## src/rtl/multicycle_control_unit_if.sv

```systemverilog
// Handshake and strobe bundle between the multi-cycle control unit and the core datapath.
// The master side is the control unit; the slave side is the datapath and memories.
interface multicycle_control_unit_if #(
  parameter int OPCODE_W = 4,
  parameter int ALU_OP_W = 3,
  parameter int CNT_W    = 16
);
  logic [OPCODE_W-1:0] opcode;
  logic                imem_ready;
  logic                dmem_ready;
  logic                alu_done;
  logic                imem_rd;
  logic                ir_wr;
  logic                pc_wr;
  logic [ALU_OP_W-1:0] alu_op;
  logic                alu_start;
  logic                reg_wr;
  logic                reg_dst;
  logic                alu_src;
  logic                jump;
  logic                jal;
  logic                cmp;
  logic                mov;
  logic                mem_rd;
  logic                mem_wr;
  logic                mem_to_reg;
  logic                instr_done;
  logic [CNT_W-1:0]    instr_count;
  logic                trap;
  logic [2:0]          state;

  modport master (
    input  opcode, imem_ready, dmem_ready, alu_done,
    output imem_rd, ir_wr, pc_wr, alu_op, alu_start, reg_wr, reg_dst, alu_src,
           jump, jal, cmp, mov, mem_rd, mem_wr, mem_to_reg, instr_done,
           instr_count, trap, state
  );

  modport slave (
    output opcode, imem_ready, dmem_ready, alu_done,
    input  imem_rd, ir_wr, pc_wr, alu_op, alu_start, reg_wr, reg_dst, alu_src,
           jump, jal, cmp, mov, mem_rd, mem_wr, mem_to_reg, instr_done,
           instr_count, trap, state
  );
endinterface

```

## src/rtl/multicycle_control_unit.sv

```systemverilog
// Multi-cycle control FSM for the 16-bit RISC core: FETCH/DECODE/EXEC/MEM/WB sequencing,
// handshake timeouts into a sticky TRAP state, and a retired-instruction counter.
module multicycle_control_unit #(
  parameter int OPCODE_W = 4,
  parameter int ALU_OP_W = 3,
  parameter int MAX_WAIT = 255,
  parameter int CNT_W    = 16
) (
  input logic                 clk,
  input logic                 rst_n,
  multicycle_control_unit_if.master bus
);
  localparam int WAIT_W = $clog2(MAX_WAIT + 1);

  localparam logic [3:0] OP_NOP = 4'h0, OP_ADD = 4'h1, OP_ADDI = 4'h2, OP_MUL = 4'h3;
  localparam logic [3:0] OP_AND = 4'h4, OP_OR  = 4'h5, OP_DIV  = 4'h6, OP_JAL = 4'h7;
  localparam logic [3:0] OP_CMP = 4'h8, OP_MOV = 4'h9, OP_J    = 4'hA, OP_LI  = 4'hB;
  localparam logic [3:0] OP_LW  = 4'hC, OP_SW  = 4'hD, OP_SLT  = 4'hE, OP_SGT = 4'hF;

  typedef enum logic [2:0] {
    S_FETCH  = 3'd0,
    S_DECODE = 3'd1,
    S_EXEC   = 3'd2,
    S_MEM    = 3'd3,
    S_WB     = 3'd4,
    S_TRAP   = 3'd7
  } state_t;

  state_t              cur_state, next_state;
  logic [OPCODE_W-1:0] ir;
  logic [WAIT_W-1:0]   wait_cnt;
  logic [CNT_W-1:0]    count;
  logic [3:0]          op;
  logic                illegal;
  logic                is_muldiv;
  logic                in_wait;
  logic                at_limit;
  logic                retire;
  logic [2:0]          alu_code;

  assign op        = ir[3:0];
  assign illegal   = |(ir >> 4);
  assign is_muldiv = (op == OP_MUL) || (op == OP_DIV);
  assign in_wait   = (cur_state == S_FETCH) || (cur_state == S_MEM) ||
                     ((cur_state == S_EXEC) && is_muldiv);
  // Ready is checked before at_limit, so a ready on the final permitted cycle still wins.
  assign at_limit  = (wait_cnt == WAIT_W'(MAX_WAIT - 1));

  always_ff @(posedge clk) begin
    if (!rst_n) begin
      cur_state <= S_FETCH;
      ir        <= '0;
      wait_cnt  <= '0;
      count     <= '0;
    end else begin
      cur_state <= next_state;
      if ((cur_state == S_FETCH) && bus.imem_ready)
        ir <= bus.opcode;
      if (in_wait && (next_state == cur_state))
        wait_cnt <= wait_cnt + 1'b1;
      else
        wait_cnt <= '0;
      if (retire)
        count <= count + 1'b1;
    end
  end

  always_comb begin
    alu_code = 3'b111;
    case (op)
      OP_ADD, OP_ADDI, OP_LW, OP_SW: alu_code = 3'b000;
      OP_MUL:                        alu_code = 3'b001;
      OP_AND:                        alu_code = 3'b010;
      OP_OR:                         alu_code = 3'b011;
      OP_DIV:                        alu_code = 3'b100;
      OP_SLT:                        alu_code = 3'b101;
      OP_SGT:                        alu_code = 3'b110;
      default:                       alu_code = 3'b111;
    endcase
  end

  always_comb begin
    next_state     = cur_state;
    retire         = 1'b0;
    bus.imem_rd    = 1'b0;
    bus.ir_wr      = 1'b0;
    bus.pc_wr      = 1'b0;
    bus.alu_op     = ALU_OP_W'(3'b111);
    bus.alu_start  = 1'b0;
    bus.reg_wr     = 1'b0;
    bus.reg_dst    = 1'b0;
    bus.alu_src    = 1'b0;
    bus.jump       = 1'b0;
    bus.jal        = 1'b0;
    bus.cmp        = 1'b0;
    bus.mov        = 1'b0;
    bus.mem_rd     = 1'b0;
    bus.mem_wr     = 1'b0;
    bus.mem_to_reg = 1'b0;
    case (cur_state)
      S_FETCH: begin
        bus.imem_rd = 1'b1;
        if (bus.imem_ready) begin
          bus.ir_wr  = 1'b1;
          bus.pc_wr  = 1'b1;
          next_state = S_DECODE;
        end else if (at_limit) begin
          next_state = S_TRAP;
        end
      end
      S_DECODE: begin
        if (illegal) begin
          next_state = S_TRAP;
        end else if (op == OP_NOP) begin
          retire     = 1'b1;
          next_state = S_FETCH;
        end else begin
          next_state = S_EXEC;
        end
      end
      S_EXEC: begin
        bus.alu_op  = ALU_OP_W'(alu_code);
        bus.alu_src = (op == OP_ADDI) || (op == OP_LI) || (op == OP_LW) || (op == OP_SW);
        bus.cmp     = (op == OP_CMP) || (op == OP_SLT) || (op == OP_SGT);
        bus.mov     = (op == OP_MOV);
        case (op)
          OP_MUL, OP_DIV: begin
            bus.alu_start = (wait_cnt == '0);
            if (bus.alu_done)
              next_state = S_WB;
            else if (at_limit)
              next_state = S_TRAP;
          end
          OP_J: begin
            bus.pc_wr  = 1'b1;
            bus.jump   = 1'b1;
            retire     = 1'b1;
            next_state = S_FETCH;
          end
          OP_JAL: begin
            bus.pc_wr  = 1'b1;
            bus.jal    = 1'b1;
            next_state = S_WB;
          end
          OP_LW, OP_SW: next_state = S_MEM;
          default:      next_state = S_WB;
        endcase
      end
      S_MEM: begin
        bus.mem_rd = (op == OP_LW);
        bus.mem_wr = (op == OP_SW);
        if (bus.dmem_ready) begin
          if (op == OP_SW) begin
            retire     = 1'b1;
            next_state = S_FETCH;
          end else begin
            next_state = S_WB;
          end
        end else if (at_limit) begin
          next_state = S_TRAP;
        end
      end
      S_WB: begin
        bus.reg_wr     = 1'b1;
        bus.reg_dst    = (op == OP_ADD) || (op == OP_LI) || (op == OP_LW);
        bus.mem_to_reg = (op == OP_LW);
        retire         = 1'b1;
        next_state     = S_FETCH;
      end
      S_TRAP:  next_state = S_TRAP;
      default: next_state = S_TRAP;
    endcase
  end

  assign bus.instr_done  = retire;
  assign bus.instr_count = count;
  assign bus.trap        = (cur_state == S_TRAP);
  assign bus.state       = cur_state;
endmodule
```

## src/flat_wrapper.sv

```systemverilog
// flat-port wrapper written by rule: the top's interface ports become plain ports
module multicycle_control_unit_flat 
#(
  parameter int OPCODE_W = 4,
  parameter int ALU_OP_W = 3,
  parameter int MAX_WAIT = 255,
  parameter int CNT_W    = 16
)
  (clk, rst_n, bus_opcode, bus_imem_ready, bus_dmem_ready, bus_alu_done, bus_imem_rd, bus_ir_wr, bus_pc_wr, bus_alu_op, bus_alu_start, bus_reg_wr, bus_reg_dst, bus_alu_src, bus_jump, bus_jal, bus_cmp, bus_mov, bus_mem_rd, bus_mem_wr, bus_mem_to_reg, bus_instr_done, bus_instr_count, bus_trap, bus_state);
  multicycle_control_unit_if #(.OPCODE_W(OPCODE_W), .ALU_OP_W(ALU_OP_W), .CNT_W(CNT_W)) bus_i ();
  input logic clk;
  input logic rst_n;
  input wire logic [$bits(bus_i.opcode)-1:0] bus_opcode;
  input wire logic [$bits(bus_i.imem_ready)-1:0] bus_imem_ready;
  input wire logic [$bits(bus_i.dmem_ready)-1:0] bus_dmem_ready;
  input wire logic [$bits(bus_i.alu_done)-1:0] bus_alu_done;
  output wire logic [$bits(bus_i.imem_rd)-1:0] bus_imem_rd;
  output wire logic [$bits(bus_i.ir_wr)-1:0] bus_ir_wr;
  output wire logic [$bits(bus_i.pc_wr)-1:0] bus_pc_wr;
  output wire logic [$bits(bus_i.alu_op)-1:0] bus_alu_op;
  output wire logic [$bits(bus_i.alu_start)-1:0] bus_alu_start;
  output wire logic [$bits(bus_i.reg_wr)-1:0] bus_reg_wr;
  output wire logic [$bits(bus_i.reg_dst)-1:0] bus_reg_dst;
  output wire logic [$bits(bus_i.alu_src)-1:0] bus_alu_src;
  output wire logic [$bits(bus_i.jump)-1:0] bus_jump;
  output wire logic [$bits(bus_i.jal)-1:0] bus_jal;
  output wire logic [$bits(bus_i.cmp)-1:0] bus_cmp;
  output wire logic [$bits(bus_i.mov)-1:0] bus_mov;
  output wire logic [$bits(bus_i.mem_rd)-1:0] bus_mem_rd;
  output wire logic [$bits(bus_i.mem_wr)-1:0] bus_mem_wr;
  output wire logic [$bits(bus_i.mem_to_reg)-1:0] bus_mem_to_reg;
  output wire logic [$bits(bus_i.instr_done)-1:0] bus_instr_done;
  output wire logic [$bits(bus_i.instr_count)-1:0] bus_instr_count;
  output wire logic [$bits(bus_i.trap)-1:0] bus_trap;
  output wire logic [$bits(bus_i.state)-1:0] bus_state;
  assign bus_i.opcode = bus_opcode;
  assign bus_i.imem_ready = bus_imem_ready;
  assign bus_i.dmem_ready = bus_dmem_ready;
  assign bus_i.alu_done = bus_alu_done;
  assign bus_imem_rd = bus_i.imem_rd;
  assign bus_ir_wr = bus_i.ir_wr;
  assign bus_pc_wr = bus_i.pc_wr;
  assign bus_alu_op = bus_i.alu_op;
  assign bus_alu_start = bus_i.alu_start;
  assign bus_reg_wr = bus_i.reg_wr;
  assign bus_reg_dst = bus_i.reg_dst;
  assign bus_alu_src = bus_i.alu_src;
  assign bus_jump = bus_i.jump;
  assign bus_jal = bus_i.jal;
  assign bus_cmp = bus_i.cmp;
  assign bus_mov = bus_i.mov;
  assign bus_mem_rd = bus_i.mem_rd;
  assign bus_mem_wr = bus_i.mem_wr;
  assign bus_mem_to_reg = bus_i.mem_to_reg;
  assign bus_instr_done = bus_i.instr_done;
  assign bus_instr_count = bus_i.instr_count;
  assign bus_trap = bus_i.trap;
  assign bus_state = bus_i.state;
  multicycle_control_unit #(.OPCODE_W(OPCODE_W), .ALU_OP_W(ALU_OP_W), .MAX_WAIT(MAX_WAIT), .CNT_W(CNT_W)) u_core (.clk(clk), .rst_n(rst_n), .bus(bus_i));
endmodule
```

## config.mk

```make
export PLATFORM = asap7
export DESIGN_NAME = multicycle_control_unit_flat
export DESIGN_NICKNAME = d
export VERILOG_FILES = /design/src/rtl/multicycle_control_unit_if.sv /design/src/rtl/multicycle_control_unit.sv /design/src/flat_wrapper.sv
export SDC_FILE = /design/constraint.sdc
export NUM_CORES = 1
export LEC_CHECK = 0
export ABC_AREA = 1
export CORE_MARGIN = 1
export CORE_UTILIZATION = 51
export CORNER = BC
export DETAILED_ROUTE_END_ITERATION = 10
export DONT_BUFFER_PORTS = 1
export PLACE_DENSITY = 0.77
export RECOVER_POWER = 25
export SYNTH_ARGS = -nofsm -noshare
export SYNTH_HDL_FRONTEND = slang
export SYNTH_SLANG_ARGS = --single-unit
```

## constraint.sdc

```tcl
# times in ps, capacitances in fF
create_clock -name clk -period 520 [get_ports clk]
set_input_delay 52 -clock clk [delete_from_list [all_inputs] [get_ports clk]]
set_output_delay 52 -clock clk [all_outputs]
set_load 0.5 [all_outputs]
```

==> results of run 1 <==
placed cells by master, fill, tap and decap left out, drive strengths merged:
cell type and instances:
AND2 23, AND3 10, AND4 4, AO21 6
AO22 1, AOI21 20, AOI211 1, BUF 6
DFFHQN 34, INV 41, NAND2 46, NAND3 3
NOR2 47, NOR3 11, OA21 7, OA211 1
OAI21 18, OAI22 3, OR2 1, OR3 1
OR5 1, XNOR2 4, XOR2 5
worst reg2reg max path: stages, from the launching register on:
cell and delay, ps:
DFFHQNx1 57, INVx1 34, NOR2x2 17, NAND2x2 18, NOR2x2 16, NOR2x1 17
NAND2x2 22, NAND2x2 25, OR2x2 21, AND2x2 14
layer usage:
metal	routed length, um	vias up
M7	0	-
M6	0	0
M5	20	0
M4	66	27
M3	291	113
M2	206	1205
M1	-	931
state kept, by name, summed over array words and instances (netlist names):
register	count
u_core.bus.instr_count	16
u_core.wait_cnt	8
u_core.ir	4
u_core.alu_code	3
u_core.bus.state	3
report_power, final:
part           leakage (nW)  total [mW]  switching (mW)  internal (mW)
registers              5.52       0.113         0.00688          0.106
logic                  15.8      0.0549          0.0371         0.0178
clock network         0.402      0.0567          0.0370         0.0197
total                  21.7       0.224          0.0810          0.143
synthesized netlist by cell type, drive strengths merged:
library cell  count  area [um^2]
XNOR2             4        0.642
OA211             1        0.117
AND3             10        0.875
OR2               1       0.0875
AOI21            20         2.33
BUF               9        0.904
AOI211            1        0.175
DFFHQN           34         9.91
NAND2            46         4.49
OA21              7        0.714
AND2             23         2.01
OR3               1       0.0875
AND4              4        0.408
AO22              1        0.131
NOR3             11         1.76
OAI21            18         2.10
NAND3             3        0.481
INV              39         1.85
AO21              6        0.525
XOR2              5        0.802
OR5               1        0.117
OAI22             3        0.437
NOR2             47         4.58
layout make-up:
type                            instances  area [um^2]
Fill cell                             362         30.4
Sequential cell                        34         9.91
Tap cell                               60         1.75
Inverter                               39         1.78
Multi-Input combinational cell        213         22.9
Clock buffer                            6        0.481
Clock inverter                          2        0.146
metrics by stage:
step	area [um^2]	setup slack, ps	std cells	hold WS, ps	power [mW]
floorplan	35.5	308	295	38.0	0.172
global placement	36.4	287	346	39.5	0.172
detailed placement	36.4	286	346	40.3	0.172
CTS	37.0	253	354	9.64	0.226
global route	36.9	236	354	10.4	0.231
finish	36.9	245	354	11.6	0.224
worst min path at each step:
| stage | to | slack (ps) |
|---|---|---|
| 4_1_cts | u_core.bus.instr_count[8] | 10 |
| 6_report | u_core.bus.instr_count[8] | 12 |
| 3_3_place_gp | u_core.bus.instr_count[8] | 40 |
| 2_1_floorplan | u_core.bus.instr_count[8] | 38 |
| 5_1_grt | u_core.bus.instr_count[4] | 10 |
| 3_5_place_dp | u_core.bus.instr_count[8] | 40 |
kinds of logic after synthesis:
| family | synth area share |
|---|---|
| xor gates and xnor gates | 0.0406 |
| AOI/OAI and AO/OA | 0.184 |
| DFF | 0.279 |
| and+or+nand+nor | 0.419 |
| buffers and inverters | 0.0775 |
==> results.cfg, run 1 <==
[yosys]
ys_seq_area_frac = 0.279
synthesis.area_um2 = 35.5
synth_nets = 304
synth_cell_types = 30
syn_inst = 295
synth.ff_latch_count = 34
avgSynthCellArea_um2 = 0.120
yosysWarnings = 1

[clock_tree]
cts-root-buf = BUFx2
cts_tree = built
cts-hold-fix-buffers = 0
post-cts-setup-buffers = 0
cts_resized = 0
cts.clk_slew.worst_paths_ps = 27
clock-sinks = 34
cts-htree-levels = 2
clk_path_buf_depth = 2
clkLatencyLatePin_ps = 39
cts_buffers = 5

[placed_design]
globalplace.congestion = 0.500
hpwlAfterDp_um = 480
io_buffer_count = 0

[hold_path]
min_path_cells = 2
hp-start = rst_n
hp-class = primary input to flop

[timing]
fin_crit_ps = 275
fmax_mhz = 3640
fin_setup_tns_ps = 0
period_share = 0.528
slew-limit-headroom = 0.612
drv_slew = 0
hold_violations = 0
clock_skew_ps = 3.66
worst_pin_slew_ps = 124
rsz0062_at_grt = no
setup_violations = 0

[finish]
syn2layout_area_growth_pct = 3.94
antenna_cells = 0
fin_nets = 302
drive_above_1_share = 0.231
post-route-util = 0.548

[floorplanning]
design.die.area_um2 = 107
num_io_pins = 47
die_w_um = 10.3
core_um2 = 67.4
die_h_um = 10.3
initial_core_util = 0.528
fp-row-count = 30

[setup_path]
critPathLaunch = u_core.bus.state[2]
endpoint_kind = output pin
startpoint_type = flop
timing.reg2reg.worst_path_depth = 9
cp.arrival_ps = 223
max_stage_delay_ps = 57
cp.buffers_inverters = 2
path_cells = INVx1, NOR2x2, NAND2x2, INVx2, AND3x1, OR3x1
worst-path-max-fanout = 8
r2r_start = u_core.bus.state[2]
critPathKind = flop to output pin
rrSetupSlack_ps = 274
crit_path_end = bus_pc_wr
critPathRequiredTime_ps = 468
cpMaxStageDelayCell = DFFHQNx1
cpLargestDelayFamily = simple AND/OR/NAND/NOR gates
r2r-end = u_core.bus.instr_count[7]
crit_cells = 6

[pwr]
max-vdd-ir-drop_mv = 1.69
power_density_nw_per_um2 = 6070
leakage_nw = 21.7

[grt]
grt_util_m4 = 0.0387
grt_pass1_wl_um = 994
overflow = 0
top_usage_layer = M2
grt_max_degree = 16
grt_usage = 0.0710
use_m2 = 0.143
use_m3 = 0.143
grt_pass1_vias = 2237

[detailed_routing]
num_vias = 2276
drtPass1Iterations = 2
antenna_left = 0
wl_um = 585
wl_per_cell_um = 1.65
drt-initial-drc-count = 50
via_per_inst = 6.43
drc = 0

[run]
cap_violations = 0

[outcome]
status = finished, final reports clean
Note: power is estimated with default switching activity, not from simulation.
==> run 2: changes to the inputs <==
--- a/config.mk
+++ b/config.mk
@@ -5,13 +5,13 @@
 export SDC_FILE = /design/constraint.sdc
 export NUM_CORES = 1
 export LEC_CHECK = 0
-export ABC_AREA = 1
+export ABC_AREA = 0
 export CORE_MARGIN = 1
 export CORE_UTILIZATION = 51
 export CORNER = BC
 export DETAILED_ROUTE_END_ITERATION = 10
 export DONT_BUFFER_PORTS = 1
-export PLACE_DENSITY = 0.77
+export PLACE_DENSITY = 0.79
 export RECOVER_POWER = 25
 export SYNTH_ARGS = -nofsm -noshare
 export SYNTH_HDL_FRONTEND = slang
==> constraint.sdc (replaced) <==
# times in ps, capacitances in fF
create_clock -name clk -period 231 [get_ports clk]
set_input_delay 23.1 -clock clk [delete_from_list [all_inputs] [get_ports clk]]
set_output_delay 23.1 -clock clk [all_outputs]
set_load 0.5 [all_outputs]
==> results.cfg, run 2 <==
[timing]
fin_crit_ps = 223
fmax_mhz = 4490
worst_pin_slew_ps = 58.9
hold_violations = 0
drv_slew = 0
setup_violations = 0
whs_ps = 3.53
rsz0062_at_grt = no
clock_skew_ps = 4.25
slew-limit-headroom = 0.816
period_share = 0.964

[clock_tree]
cts_tree = built
clk_path_buf_depth = 2
clkLatencyLatePin_ps = 40
cts_buffers = 5
cts-root-buf = BUFx2
clock-sinks = 34
cts.clk_slew.worst_paths_ps = 27
cts-htree-levels = 2

[setup_path]
critPathKind = flop to flop
endpoint_kind = flop
critPathRequiredTime_ps = 261
cp.arrival_ps = 253
worst-path-max-fanout = 7
startpoint_type = flop

[detailed_routing]
num_vias = 2287
via_per_inst = 6.93
drc = 0
m4_wirelength_um = 65
drtPass1Iterations = 3
wl_per_cell_um = 1.78
drt-initial-drc-count = 22
wl_m2_um = 206
wl_um = 589
antenna_left = 0
wl_m3_um = 288

[finish]
instances_no_fill = 330
syn2layout_area_growth_pct = 10.0
final_common_cell = INVx1
post-route-util = 0.578
largest_reg_flops = 16
drive_above_1_share = 0.314
antenna_cells = 0
fin_nets = 282
final_cell_mix = 38 x INVx1, 33 x DFFHQNx1, 22 x AND3x1

[grt]
grt_usage = 0.0771
grt_pass1_vias = 2126
grt_pass1_wl_um = 969
grt_max_degree = 20
overflow = 0

[hold_path]
hp-class = primary input to flop

[pwr]
max-vdd-ir-drop_mv = 3.34
p_total_mw = 0.494
power_density_nw_per_um2 = 14800
swShare = 0.327
p_comb_frac = 0.245
power_frac_seq = 0.504
power_frac_clock = 0.251
p_int_mw = 0.333
p_sw_mw = 0.161
leakage_nw = 22.0

[placed_design]
hpwlAfterDp_um = 454
globalplace.congestion = 0.550
dpl.cell_count = 316
io_buffer_count = 0

[yosys]
synthMostInstantiatedCell = INVx1
netlist_top_cells_count = 38 x INVx1, 34 x DFFHQNx1, 23 x AND3x1
synth.ff_latch_count = 34
synth_ff_type = DFFHQNx1
synth_nets = 265
ys_seq_area_frac = 0.326
yosysWarnings = 1
avgSynthCellArea_um2 = 0.119
yosysTopAreaCell = DFFHQNx1
synthesis.area_um2 = 30.4
ys_async_sr_fraction = 0
synth_top_area_share = 0.326
syn_inst = 256
synthTopCellsByArea = DFFHQNx1 33%, AND3x1 6.6%, OR3x1 5.7%, INVx1 5.5%, AO21x1 4.9%
synth_cell_types = 36

[floorplanning]
fp-row-count = 28
die_w_um = 9.73
num_io_pins = 47
initial_core_util = 0.525
die_h_um = 9.73
design.die.area_um2 = 94.6
core_um2 = 58.0

[run]
cap_violations = 0

[outcome]
status = finished, final reports clean
## run 2: changes by cell type in the layout (fill, tap and decap cells not counted), sizes merged, moves of 11 or more
cell | previous run | this run
NOR2 | 47 | 6
AND3 | 10 | 23
OR3 | 1 | 20
AO21 | 6 | 17
BUF | 6 | 31
NAND2 | 46 | 9
AOI21 | 20 | 7
## run 2: final timing paths
| kind | start | endpoint | slack [ps] | depth (start not counted) |
|---|---|---|---|---|
| hold / removal | bus_imem_ready | u_core.bus.state[2] | 4 | 3 |
| setup reg to reg | u_core.bus.state[0] | u_core.alu_code[0] | 8 | 10 |
| hold reg to reg | u_core.bus.instr_count[9] | u_core.bus.instr_count[9] | 43 | 1 |
| setup / recovery | u_core.bus.state[0] | u_core.alu_code[0] | 8 | 10 |
## run 2: power by group through the flow
stage	Clock, mW	Combinational [mW]	Sequential, mW
2_1_floorplan	0	0.115	0.252
6_report	0.124	0.121	0.249
5_1_grt	0.131	0.126	0.250
3_3_place_gp	0	0.114	0.258
4_1_cts	0.125	0.120	0.249
3_5_place_dp	0	0.115	0.259
## run 2: kinds of logic after synthesis
logic type,count (synthesis),synth area share
DFF,34,0.326
AOI/OAI and AO/OA,55,0.205
xor gates and xnor gates,7,0.0369
and+or+nand+nor,103,0.324
buffers and inverters,57,0.109
## run 2: timing repair
item                                    in CTS  in global routing
hold buffers                                 4                  1
pin swaps                                    0                  0
resized for setup                            1                  1
endpoints found under the setup margin       1                  1
setup buffers                                1                  0
hold endpoints to repair                    22                  1
## run 2: layout make-up
| class | count | area (um^2) |
|---|---|---|
| clock buffers | 5 | 0.365 |
| clock inverters | 3 | 0.248 |
| fillers | 321 | 24.5 |
| inverters | 41 | 1.90 |
| multi-input cells | 165 | 17.2 |
| flip-flops and latches | 34 | 9.93 |
| well taps | 56 | 1.63 |
| repair buffers | 26 | 2.19 |
## run 2: stage by stage
| step | instance area, um^2 | setup TNS, ps | setup slack (ps) |
|---|---|---|---|
| after global routing | 33.5 | 0 | 1.34 |
| after CTS | 33.4 | 0 | 4.08 |
| after floorplan | 30.4 | -0.815 | -0.815 |
| after detailed placement | 32.4 | 0 | 8.32 |
| after global placement | 32.4 | 0 | 10.7 |
| final | 33.5 | 0 | 8.36 |
## run 2: layer usage
layer	vias to the layer above	share of wire	global-route usage
M4	36	0.11	0.0312
M6	0	0	0
M7	-	0	0
M5	0	0.049	0.0312
M1	911	-	-
M2	1205	0.35	0.155
M3	135	0.49	0.157
## run 2: worst max-delay path: stages (launching register included)
cell	delay, ps
DFFHQNx1	49
AND2x4	22
NAND2x2	12
INVx4	8
NAND2x2	13
INVx4	9
OR2x2	17
OA211x2	27
OR2x6	20
OA211x2	26
AOI21x1	9
